File: config.mk
export PLATFORM = asap7
export DESIGN_NAME = audio_adc_rx
export DESIGN_NICKNAME = d
export VERILOG_FILES = /design/src/rtl/audio_pkg.sv /design/src/rtl/audio_adc_rx_sync_edge.sv /design/src/rtl/audio_adc_rx.sv
export SDC_FILE = /design/constraint.sdc
export NUM_CORES = 1
export LEC_CHECK = 0
export BUFFER_PORTS_ARGS = -buffer_cell BUFx2_ASAP7_75t_R
export CAP_MARGIN = 20
export CORE_MARGIN = 1
export CORE_UTILIZATION = 30
export CORNER = TC
export CTS_CLUSTER_DIAMETER = 25
export DETAILED_ROUTE_END_ITERATION = 8
export PLACE_DENSITY = 0.53
export SLEW_MARGIN = 20
export SYNTH_ARGS = -nofsm -noshare
export SYNTH_HDL_FRONTEND = slang
export SYNTH_HIERARCHICAL = 1
export SYNTH_MINIMUM_KEEP_SIZE = 0
export SYNTH_SLANG_ARGS = --single-unit
File: constraint.sdc
# times in ps, capacitances in fF
create_clock -name clk_50mhz -period 790 [get_ports clk_50mhz]
set_input_delay 118.5 -clock clk_50mhz [delete_from_list [all_inputs] [get_ports clk_50mhz]]
set_output_delay 118.5 -clock clk_50mhz [all_outputs]
set_load 1 [all_outputs]
File: src/rtl/audio_pkg.sv
// Shared types and constants for the codec audio receive path.
package audio_pkg;

    localparam int AUDIO_DATA_W = 16;

    // Receiver framing state: hunting for a frame start, inside the left slot, inside the right slot.
    typedef enum logic [1:0] {
        SEEK  = 2'd0,
        LEFT  = 2'd1,
        RIGHT = 2'd2
    } rx_state_t;

endpackage

File: src/rtl/audio_adc_rx_sync_edge.sv
// Multi-stage synchroniser for asynchronous codec pins. The edge input also
// produces a one-cycle rise strobe; the data inputs travel through the same
// flop stages so they stay cycle-aligned with the strobe.
module sync_edge #(
    parameter int W      = 1,
    parameter int STAGES = 2
) (
    input  logic         clk_i,
    input  logic         rst_ni,
    input  logic         edge_i,
    input  logic [W-1:0] data_i,
    output logic [W-1:0] data_o,
    output logic         rise_o
);

    // Bit 0 of each stage carries the edge input, bits W:1 carry the data inputs.
    logic [STAGES-1:0][W:0] sync_q;
    logic                   edge_prev_q;

    // Shift all inputs through the synchroniser chain and remember the last synced edge level.
    always_ff @(posedge clk_i or negedge rst_ni) begin
        if (!rst_ni) begin
            sync_q      <= '0;
            edge_prev_q <= 1'b0;
        end else begin
            sync_q      <= {sync_q[STAGES-2:0], {data_i, edge_i}};
            edge_prev_q <= sync_q[STAGES-1][0];
        end
    end

    assign data_o = sync_q[STAGES-1][W:1];
    assign rise_o = sync_q[STAGES-1][0] & ~edge_prev_q;

endmodule

File: src/rtl/audio_adc_rx.sv
// Left-justified codec ADC receiver. Oversamples BCLK/LRCK/DAT in the system
// clock domain, frames left/right slots and delivers signed stereo pairs through
// a one-pair holding register.
// Handshake: a pair transfers on any clk_50mhz edge where sample_valid && sample_ready;
// sample_valid stays high and left_out/right_out stay stable until that transfer.
module audio_adc_rx
    import audio_pkg::*;
#(
    parameter int DATA_W      = AUDIO_DATA_W,
    parameter int SYNC_STAGES = 2
) (
    input  logic                     clk_50mhz,
    input  logic                     reset_n,
    input  logic                     enable,
    input  logic                     aud_bclk,
    input  logic                     aud_adclrck,
    input  logic                     aud_adcdat,
    output logic signed [DATA_W-1:0] left_out,
    output logic signed [DATA_W-1:0] right_out,
    output logic                     sample_valid,
    input  logic                     sample_ready,
    input  logic                     clear_flags,
    output logic                     overrun,
    output logic                     frame_err,
    output rx_state_t                dbg_state
);

    localparam int                CNT_W = $clog2(DATA_W + 1);
    localparam logic [CNT_W-1:0]  FULL  = CNT_W'(DATA_W);

    logic              bclk_rise;
    logic              lrck_s;
    logic              dat_s;

    logic              lrck_prev_q;
    logic [DATA_W-1:0] sh_q;
    logic [CNT_W-1:0]  cnt_q;
    logic [DATA_W-1:0] left_sh_q;
    logic [DATA_W-1:0] left_q;
    logic [DATA_W-1:0] right_q;
    logic              valid_q;
    logic              overrun_q;
    logic              frame_err_q;

    rx_state_t         state_q;
    rx_state_t         state_d;

    logic              boundary;
    logic              slot_full;
    logic              shift_en;
    logic              word_done;
    logic [DATA_W-1:0] sh_next;
    logic [CNT_W-1:0]  cnt_next;
    logic              latch_left;
    logic              commit;
    logic              err_set;
    logic              overrun_set;

    sync_edge #(
        .W      (2),
        .STAGES (SYNC_STAGES)
    ) u_sync (
        .clk_i  (clk_50mhz),
        .rst_ni (reset_n),
        .edge_i (aud_bclk),
        .data_i ({aud_adcdat, aud_adclrck}),
        .data_o ({dat_s, lrck_s}),
        .rise_o (bclk_rise)
    );

    assign boundary  = lrck_s ^ lrck_prev_q;
    assign slot_full = (cnt_q == FULL);
    assign shift_en  = boundary || (cnt_q < FULL);
    assign word_done = shift_en && (cnt_next == FULL);

    // Next shift-register/counter value: a slot boundary restarts the word with the captured MSB.
    always_comb begin
        sh_next  = {sh_q[DATA_W-2:0], dat_s};
        cnt_next = cnt_q + CNT_W'(1);
        if (boundary) begin
            sh_next  = {{(DATA_W-1){1'b0}}, dat_s};
            cnt_next = CNT_W'(1);
        end
    end

    // Capture serial bits on each bit-clock rise; the counter saturates once a word is full.
    always_ff @(posedge clk_50mhz or negedge reset_n) begin
        if (!reset_n) begin
            lrck_prev_q <= 1'b0;
            sh_q        <= '0;
            cnt_q       <= '0;
            left_sh_q   <= '0;
        end else if (bclk_rise) begin
            lrck_prev_q <= lrck_s;
            if (shift_en) begin
                sh_q  <= sh_next;
                cnt_q <= cnt_next;
            end
            if (latch_left) begin
                left_sh_q <= sh_next;
            end
        end
    end

    // Framing state register.
    always_ff @(posedge clk_50mhz or negedge reset_n) begin
        if (!reset_n) begin
            state_q <= SEEK;
        end else begin
            state_q <= state_d;
        end
    end

    // Framing next state: advance only on bit-clock rises, fall back to SEEK when disabled.
    always_comb begin
        state_d = state_q;
        if (!enable) begin
            state_d = SEEK;
        end else if (bclk_rise) begin
            case (state_q)
                SEEK:    if (boundary && lrck_s) state_d = LEFT;
                LEFT:    if (boundary) state_d = slot_full ? RIGHT : SEEK;
                RIGHT:   if (boundary) state_d = LEFT;
                default: state_d = SEEK;
            endcase
        end
    end

    // Framing outputs: left-word latch, pair commit and short-slot error strobes.
    always_comb begin
        latch_left = 1'b0;
        commit     = 1'b0;
        err_set    = 1'b0;
        if (enable && bclk_rise) begin
            case (state_q)
                LEFT: begin
                    if (boundary && !slot_full) err_set = 1'b1;
                    if (!boundary && word_done) latch_left = 1'b1;
                end
                RIGHT: begin
                    if (boundary && !slot_full) err_set = 1'b1;
                    if (!boundary && word_done) commit = 1'b1;
                end
                default: ;
            endcase
        end
    end

    assign overrun_set = commit && valid_q && !sample_ready;

    // Holding register and sticky flags; a new pair is dropped only when the held one is stuck.
    always_ff @(posedge clk_50mhz or negedge reset_n) begin
        if (!reset_n) begin
            left_q      <= '0;
            right_q     <= '0;
            valid_q     <= 1'b0;
            overrun_q   <= 1'b0;
            frame_err_q <= 1'b0;
        end else begin
            if (commit && (!valid_q || sample_ready)) begin
                left_q  <= left_sh_q;
                right_q <= sh_next;
                valid_q <= 1'b1;
            end else if (valid_q && sample_ready) begin
                valid_q <= 1'b0;
            end
            if (overrun_set) begin
                overrun_q <= 1'b1;
            end else if (clear_flags) begin
                overrun_q <= 1'b0;
            end
            if (err_set) begin
                frame_err_q <= 1'b1;
            end else if (clear_flags) begin
                frame_err_q <= 1'b0;
            end
        end
    end

    assign left_out     = left_q;
    assign right_out    = right_q;
    assign sample_valid = valid_q;
    assign overrun      = overrun_q;
    assign frame_err    = frame_err_q;
    assign dbg_state    = state_q;

endmodule

==> results.md, run 1 <==
- Yosys reg bits: approximately 80
- Sequential fraction of design power: 52.2%
- Sw frac: a little under a third
- Post-route ant nets: 0
- Inst Count DP: around 560
- WS Path Type: flop to flop
- Delay-heaviest family, CP: simple AND/OR/NAND/NOR gates
- Synthesized area per cell: roughly 0.16 um^2
- Number of max-cap violations: 0
- Final hold slack: about 45 ps
- Number of synthesis warnings: 33
- Pre-CTS WS: roughly 380 ps
- Routed length per instance: between 1.5 and 2 um
- Sw power: between 0.06 and 0.07 mW
- First-pass GRT wire length: ~1600 um
- Vias in the first global route: about 3,400
- GP Congestion: about 0.54
- CP Data Arrival Time: 424 ps
- Buffer and inverter count on the worst path: 0
- # fillers: between 900 and 1,000
- Routed wire length: between 900 and 1000 um
- Post-CTS Repair Setup Buffers: 0
- Final net count: around 480
- Worst EP required: roughly 840 ps
- Mapped Area: ~56 um^2
- Status: complete, no violations
- Post-Syn Instances: around 360
- H-Tree Level Count: 3
- VDD IR max: between 0.7 and 0.8 mV
- Tot Pwr: approximately 0.21 mW
- CTS tree: done
- DR vias: between 3,000 and 4,000
- Synth-to-Final Area Change: 16.0%
- Final Hold Vio Count: 0
- Period minus WS final: around 380 ps
- All-layer global routing usage: ~5.2%
- Crit Path Max Fanout: 17
- Die Height: ~16 um
- Row count: 50
- Post-route insts no fill: ~570
- Worst slew pin tran: ~180 ps
- Max-slew violations: 0
- Drt drc: 0
- Clock transition at the registers of the reported paths: around 24 ps
- TritonRoute pass-1 iters: 3
- Internal: ~0.15 mW
- Tcrit/Tclk final: 47.9%
- Hold_buf cts: 0
- # diodes: 0
- Gate power share: about 16%
- Hold Crit Class: flop to flop
- RSZ-0062 raised after global routing: false
- Clock Tree Root: BUFx4
- Post_cts resized: 0
- Register area share after synthesis: 54.4%
- Starting Density: a little over 30%
- Die area: approximately 250 um^2
- Worst-Skew Late Latency: roughly 64 ps
- PD cells: roughly 3300 nW/um^2
- Vias per std cell: 6.18
- CTS max path bufs: 2
- Grt total ovfl: 0
- Initial drt markers: 29
- Setup tns final: 0 ps
- Final Setup Violations: 0
- Type of origin of the critical path: flop
- CP max-delay cell: NAND3x1
- Core Footprint: between 150 and 200 um^2
- Leak: approximately 48 nW
- Max incr delay on CP: around 110 ps
- Reg2reg path depth: 4
- Post-route setup slack: approximately 410 ps
- Slew HR: a little over two fifths
- Maximum clock rate: ~2.6 GHz
- Top Ports: 45
- CP endpoint kind: flop
- Clock power share: between 30% and 40%
- Hold path depth: 1
- Clock sinks: 81
- Skew final: 4.56 ps
- Chip Width: around 16 um
- Num CTS Buffers: 9
- IO Port Bufs: 44
- Yosys cell types: 30
- Largest net degree at the start of global routing: 52
- HPWL Detailed: around 720 um
- Fraction of layout cells with a size suffix above 1: a little over a fifth
- CP Depth: 4
- CP Cell Sequence: XOR2x2 > AND4x1 > NAND3x1 > AO21x1
-- layout make-up --
| cell class | count | area, um^2 | share of cell area (%) |
|---|---|---|---|
| Multi-Input combinational cell | 193 | 20.4 | 31.1 |
| Sequential cell | 81 | 30.7 | 46.9 |
| Clock buffer | 15 | 1.46 | 2.23 |
| Tie cell | 81 | 3.54 | 5.41 |
| Timing Repair Buffer | 49 | 4.11 | 6.28 |
| Inverter | 53 | 2.36 | 3.61 |
| Tap cell | 100 | 2.92 | 4.45 |
-- layout by cell type, fill, tap and decap left out, drive strengths merged, types with 3 or more instances in the layout --
cell / n
AND2: 14
AND3: 3
AND4: 52
AND5: 4
AO21: 13
AOI21: 60
BUF: 64
DFFASRHQN: 81
INV: 53
NAND2: 8
NOR2: 5
OA21: 3
OR2: 14
OR3: 3
OR4: 5
TIEHI: 81
-- worst reg2reg max path, delay by kind of cell (launching register included) --
kind                      cells  stage delay [ps]
and+or+nand+nor               2              176
xor gates and xnor gates      1               58
DFF                           1               87
AOI/OAI and AO/OA             1               39
-- Yosys cell counts --
master | number | area [um^2]
AND2x2 | 13 | 1.14
AO21x1 | 13 | 1.14
AND5x1 | 3 | 0.350
AND3x1 | 3 | 0.262
INVx1 | 52 | 2.27
NAND3x1 | 1 | 0.160
OR4x1 | 5 | 0.510
OR2x2 | 14 | 1.22
OA21x2 | 3 | 0.306
XNOR2x2 | 1 | 0.160
BUFx6f | 2 | 0.292
NOR2x1 | 5 | 0.437
AND5x2 | 1 | 0.292
AOI22x1 | 1 | 0.146
DFFASRHQNx1 | 81 | 30.7
BUFx2 | 19 | 1.39
BUFx3 | 5 | 0.437
BUFx12f | 3 | 0.787
TIEHIx1 | 2 | 0.0875
AOI21x1 | 60 | 7.00
AND2x4 | 1 | 0.146
XOR2x2 | 1 | 0.160
AO32x1 | 1 | 0.117
OR3x1 | 3 | 0.262
OAI21x1 | 2 | 0.233
AND4x1 | 52 | 5.31
INVx4 | 1 | 0.0875
AOI211x1 | 1 | 0.175
XNOR2x1 | 1 | 0.175
NAND2x1 | 8 | 0.700
-- cell families (layout without fill, tap and decap cells) --
logic type / after synthesis / in the layout / synth area share, %
XOR/XNOR: 3 / 3 / 0.878
flip-flops: 81 / 81 / 54.4
buffers and inverters: 82 / 117 / 9.32
AND/OR/NAND/NOR: 109 / 109 / 19.1
AO/OA/AOI/OAI: 81 / 81 / 16.1
other: 2 / 81 / 0.155
-- per-stage QoR --
step / instance area, um^2 / util (%)
6_report: 65.5 / 35.5
5_1_grt: 65.5 / 35.5
4_1_cts: 65.5 / 35.5
3_5_place_dp: 64.0 / 34.7
3_3_place_gp: 63.4 / 34.4
2_1_floorplan: 59.9 / -
-- state kept, by name, indices dropped and copies added (netlist names) --
signal / flops
cnt_q: 5
dbg_state: 2
frame_err: 1
left_out: 16
left_sh_q: 16
lrck_prev_q: 1
overrun: 1
right_out: 16
sample_valid: 1
sh_q: 15
u_sync/data_o: 2
u_sync/edge_prev_q: 1
u_sync/sync_q: 4
-- routing by layer --
metal | track usage, % | vias up | wire length [um]
M6 | 0 | 0 | 0
M7 | 0 | - | 0
M5 | 2.55 | 0 | 46
M2 | 11.4 | 2023 | 392
M4 | 1.17 | 41 | 53
M3 | 10.2 | 125 | 505
M1 | - | 1348 | -
-- worst paths after layout --
check                            startpoint          endpoint  slack [ps]
max                             lrck_prev_q      left_sh_q[0]         411
min                        u_sync/sync_q[2]  u_sync/data_o[1]          45
max reg2reg                     lrck_prev_q      left_sh_q[0]         411
min reg2reg                u_sync/sync_q[2]  u_sync/data_o[1]          45
max in group asynchronous           reset_n      right_out[9]         617
min in group asynchronous           reset_n       left_out[2]          71
-- power groups by stage --
| stage | Sequential, mW | Clock (mW) | Combinational [mW] |
|---|---|---|---|
| finish | 0.112 | 0.0681 | 0.0344 |
| detailed placement | 0.115 | 0 | 0.0345 |
| global placement | 0.115 | 0 | 0.0332 |
| floorplan | 0.114 | 0 | 0.0291 |
| global route | 0.112 | 0.0737 | 0.0368 |
| CTS | 0.112 | 0.0701 | 0.0346 |
(Power assumes the default switching activity.)
==> run 2, diff against run 1 <==
clock period = 380 ps   (was 790 ps; I/O delays follow)
==> run 2 against run 1 <==
Sequential power grew 110%. Combinational power increased by 110%. Final area increased by 1.6%. Non-clock buffer count increased by 11. Clock skew down 0.39 ps. First-iteration DRC count increased by 83%.
==> results.md, run 2 (synthesized netlist as in run 1, its figures left out) <==
- Post_cts resized: 0 (unchanged)
- H-Tree Level Count: 3 (unchanged)
- Crit Path Max Fanout: 18 (+1)
- Routed M2 length: 425 um (+8.4%)
- Routed wire length: 1060 um (+6.7%)
- Die Height: 15.7 um (unchanged)
- Post-route insts no fill: 584 (+2.1%)
- CP Data Arrival Time: 361 ps (-63 ps)
- Period minus WS final: 315 ps (-63.8 ps)
- Grt total ovfl: 0 (unchanged)
- CTS max path bufs: 2 (unchanged)
- PD cells: 7350 nW/um^2 (+120%)
- Die area: 247 um^2 (unchanged)
- Buffer and inverter count on the worst path: 1 (+1)
- Sequential Area: 30.7 um^2 (unchanged)
- VDD IR max: 1.65 mV (+120%)
- Max-slew violations: 0 (unchanged)
- IO Port Bufs: 44 (unchanged)
- Final Setup Violations: 0 (unchanged)
- Cell Area, Placed: 64.0 um^2 (about the same)
- First-pass GRT wire length: 1730 um (+5.5%)
- Hold Crit Class: input pin to flop
- Largest net degree at the start of global routing: 82 (+58%)
- Routed wl M4: 55 um (+3.8%)
- Most frequent cells in the layout: DFFASRHQNx1, TIEHIx1, AOI21x1, INVx1, AND4x1
- Routed length per instance: 1.82 um (+4.5%)
- Type of origin of the critical path: flop
- WS Path Type: flop to flop
- Num CTS Buffers: 9 (unchanged)
- Final net count: 487 (+2.3%)
- CP Cell Sequence: XNOR2x1 > OA21x2 > INVx1 > AO21x1
- Starting Density: 30.6% (unchanged)
- CTS tree: done
- Post-route ant nets: 0 (unchanged)
- Initial drt markers: 53 (+83%)
- # fillers: 922 (+0.99%)
- Vias per std cell: 6.25 (+1.0%)
- Clock Tree Root: BUFx4
- # diodes: 0 (unchanged)
- Delay-heaviest family, CP: compound AO/OA/AOI/OAI gates
- Area of the multi-input gates: 20.4 um^2 (unchanged)
- Inst Count DP: 561 (+0.72%)
- All-layer global routing usage: 5.46% (+0.30 points)
- CP max-delay cell: DFFASRHQNx1
- Top Ports: 45 (unchanged)
- Synth-to-Final Area Change: 17.9%
- M3 WL: 534 um (+5.7%)
- Worst slew pin tran: 159 ps (-20.9 ps)
- Maximum clock rate: 3.18 GHz (+20%)
- Number of max-cap violations: 0 (unchanged)
- GP Congestion: 0.525 (-3.1%)
- Status: complete, no violations
- Skew final: 4.17 ps (-0.386 ps)
- Clock transition at the registers of the reported paths: 26 ps (+2 ps)
- Fraction of layout cells with a size suffix above 1: 22.9% (+2.0 points)
- Chip Width: 15.7 um (unchanged)
- Post-route cell area: 66.5 um^2 (+1.6%)
- Tcrit/Tclk final: 82.9% (+35 points)
- Post-CTS Repair Setup Buffers: 0 (unchanged)
- CP endpoint kind: flop
- TritonRoute pass-1 iters: 3 (unchanged)
- Core Footprint: 184 um^2 (unchanged)
- Worst-Skew Late Latency: 65 ps (about the same)
- Final core utilization: 36.1% (+0.57 points)
- Row count: 50 (unchanged)
- Vias in the first global route: 3,448 (+2.6%)
- Max incr delay on CP: 87 ps (-23 ps)
- Setup tns final: 0 ps (unchanged)
- DR vias: 3,648 (+3.1%)
- Final Hold Vio Count: 0 (unchanged)
- RSZ-0062 raised after global routing: false
- Leak: 49.3 nW (+3.5%)
- HPWL Detailed: 737 um (+2.9%)
- Drt drc: 0 (unchanged)
- Clock sinks: 81 (unchanged)
- Slew HR: 50.3% (+6.5 points)
- Worst EP required: 426 ps (-409 ps)
-- run 2: path summary, 6_finish.rpt --
check	endpoint	depth (start not counted)	startpoint	slack, ps
min in group asynchronous	left_out[0]	2	reset_n	18
hold reg to reg	u_sync/data_o[0]	1	u_sync/sync_q[1]	46
hold / removal	overrun	3	clear_flags	16
setup / recovery	sh_q[14]	4	lrck_prev_q	65
setup reg to reg	sh_q[14]	4	lrck_prev_q	65
max in group asynchronous	cnt_q[0]	2	reset_n	312
-- run 2: through the flow --
stage,hold WS [ps],power (mW),worst slack [ps]
floorplan,35.8,0.298,90.6
global placement,47.3,0.310,69.0
detailed placement,47.3,0.311,68.4
CTS,2.85,0.493,65.8
global route,9.62,0.507,50.9
finish,16.0,0.489,65.1
-- run 2: power breakdown --
part	leakage, nW	switching [mW]	internal, mW
sequential	15.5	0.0115	0.221
clock	2.68	0.0883	0.0954
combinational	31.2	0.0470	0.0256
-- run 2: what timing repair did --
item | CTS | global route
hold endpoints to repair | 5 | 3
hold buffers | 4 | 3
setup endpoints to repair | 0 | 0
-- run 2: layer usage --
metal | global-route usage, % | part of all wire, % | up-vias
M5 | 2.63 | 4.6 | 0
M6 | 0 | 0 | 0
M2 | 12.2 | 40 | 2093
M7 | 0 | 0 | -
M1 | - | - | 1370
M3 | 10.8 | 50 | 141
M4 | 1.14 | 5.2 | 44
-- run 2: layout make-up --
class / instances / share of cell area (%)
Multi-Input combinational cell: 193 / 30.7
Tap cell: 100 / 4.38
Inverter: 53 / 3.55
Clock inverter: 2 / 0.263
Sequential cell: 81 / 46.1
Timing Repair Buffer: 60 / 6.86
Tie cell: 81 / 5.32
Clock buffer: 14 / 2.83
-- run 2: worst min-delay path: stages --
cell	delay, ps
BUFx2	13
BUFx2	19
OAI21x1	9
==> run 3, diff against run 2 <==
clock period = 290 ps   (was 380 ps; I/O delays follow)
==> run 3 against run 2 <==
Worst setup slack got worse by 55 ps. Fmax increased by 13%. Clock skew is 0.24 ps lower. Power is 25% higher. Final area rose by 2.6%.
==> results.md, run 3 (synthesized netlist as in run 1, its figures left out) <==
- Status: complete, no violations
- Worst slew pin tran: 126 ps (-32.9 ps)
- Period minus WS final: 280 ps (-35.2 ps)
- Worst-Skew Late Latency: 64 ps (about the same)
- Routed wl M4: 47 um (-15%)
- Buffer and inverter count on the worst path: 3 (+2)
- VDD IR max: 2.33 mV (+41%)
- Post_cts resized: 0 (unchanged)
- Chip Width: 15.7 um (unchanged)
- Post-route cell area: 68.3 um^2 (+2.6%)
- Post-route insts no fill: 604 (+3.4%)
- Crit Path Max Fanout: 31 (+13)
- # diodes: 0 (unchanged)
- CTS tree: done
- Setup tns final: 0 ps (unchanged)
- Starting Density: 30.6% (unchanged)
- All-layer global routing usage: 5.41% (-0.052 points)
- Delay-heaviest family, CP: simple AND/OR/NAND/NOR gates
- PD cells: 8930 nW/um^2 (+21%)
- Core Footprint: 184 um^2 (unchanged)
- Post-route ant nets: 0 (unchanged)
- Final Setup Violations: 0 (unchanged)
- Inst Count DP: 575 (+2.5%)
- IO Port Bufs: 44 (unchanged)
- Clock Tree Root: BUFx4
- WS Path Type: flop to flop
- Vias per std cell: 6.19 (-0.93%)
- Maximum clock rate: 3.58 GHz (+13%)
- Clock sinks: 81 (unchanged)
- RSZ-0062 raised after global routing: false
- CP Data Arrival Time: 338 ps (-23 ps)
- Critical path launch point: u_sync/sync_q[3]
- DR vias: 3,738 (+2.5%)
- Synth-to-Final Area Change: 21.0%
- Die area: 247 um^2 (unchanged)
- Routed wire length: 1050 um (-0.94%)
- Fraction of layout cells with a size suffix above 1: 26.0% (+3.1 points)
- M3 WL: 539 um (+0.94%)
- H-Tree Level Count: 3 (unchanged)
- Type of origin of the critical path: flop
- Initial drt markers: 97 (+83%)
- Tcrit/Tclk final: 96.4% (+14 points)
- Reg2reg path depth: 7 (+3)
- Slew HR: 60.5% (+10 points)
- Largest net degree at the start of global routing: 62 (-24%)
- Row count: 50 (unchanged)
- Clock transition at the registers of the reported paths: 24 ps (-2 ps)
- Skew final: 3.93 ps (-0.245 ps)
- Hold Crit Class: input pin to asynchronous set/reset pin
- Final hold slack: 1.60 ps (-14.4 ps)
- Worst EP required: 348 ps (-78 ps)
- GP Congestion: 0.533 (+1.7%)
- Grt total ovfl: 0 (unchanged)
- Routed length per instance: 1.75 um (-4.2%)
- CTS max path bufs: 2 (unchanged)
- RR Startpoint: u_sync/sync_q[3]
- CP endpoint kind: flop
- Top Ports: 45 (unchanged)
- Max incr delay on CP: 70 ps (-17 ps)
- Die Height: 15.7 um (unchanged)
- CP Depth: 7 (+3)
- CP Cell Sequence: INVx4 > AND2x4 > BUFx3 > AND5x2 > BUFx6f > AND4x1 > AOI21x1
- Max-slew violations: 0 (unchanged)
- Routed M2 length: 425 um (unchanged)
- Tot Pwr: 0.610 mW (+25%)
- Cell Area, Placed: 65.7 um^2 (+2.6%)
- Num CTS Buffers: 9 (unchanged)
- HPWL Detailed: 761 um (+3.2%)
- Most frequent cells in the layout: DFFASRHQNx1, TIEHIx1, AOI21x1, BUFx2
- CP max-delay cell: DFFASRHQNx1
- Final net count: 507 (+4.1%)
- Final Hold Vio Count: 0 (unchanged)
- TritonRoute pass-1 iters: 2 (-1)
- Number of max-cap violations: 0 (unchanged)
- Drt drc: 0 (unchanged)
- Leak: 52.9 nW (+7.2%)
- First-pass GRT wire length: 1710 um (-1.2%)
- Vias in the first global route: 3,493 (+1.3%)
run 3: cell type report:
type	instances	area, um^2
Clock buffer	14	1.49
Clock inverter	2	0.146
Fill cell	929	116
Inverter	53	2.36
Multi-Input combinational cell	193	20.4
Sequential cell	81	30.7
Tap cell	100	2.92
Tie cell	81	3.54
Timing Repair Buffer	80	6.74
run 3: where the power goes:
part / total [mW] / switching [mW] / internal, mW
logic: 0.104 / 0.0641 / 0.0401
clock network: 0.201 / 0.110 / 0.0916
registers: 0.305 / 0.0145 / 0.290
run 3: worst paths after layout:
kind	endpoint	slack, ps
max	right_out[10]	10
min	left_out[0]	2
max reg2reg	right_out[10]	10
min reg2reg	u_sync/data_o[0]	45
max in group asynchronous	right_out[9]	184
min in group clk_50mhz	u_sync/sync_q[0]	11
run 3: through the flow:
stage          setup slack [ps]  util, %
2_1_floorplan             0.612        -
3_3_place_gp               13.1     35.6
3_5_place_dp               6.70     35.6
4_1_cts                    7.66     36.8
5_1_grt                    1.94     37.0
6_report                   10.3     37.0
run 3: repair_timing:
| action | 4_1_cts | 5_1_grt |
|---|---|---|
| setup buffers | 0 | 3 |
| hold buffers | 8 | 2 |
| hold endpoints to repair | 25 | 2 |
| endpoints found under the setup margin | 0 | 5 |
run 3: layer usage:
metal / vias to the layer above / global-route usage (%) / share of wire [%]
M3: 148 / 10.8 / 51
M2: 2134 / 12.2 / 40
M7: - / 0 / 0
M4: 45 / 1.03 / 4.5
M1: 1411 / - / -
M5: 0 / 2.50 / 4.0
M6: 0 / 0 / 0
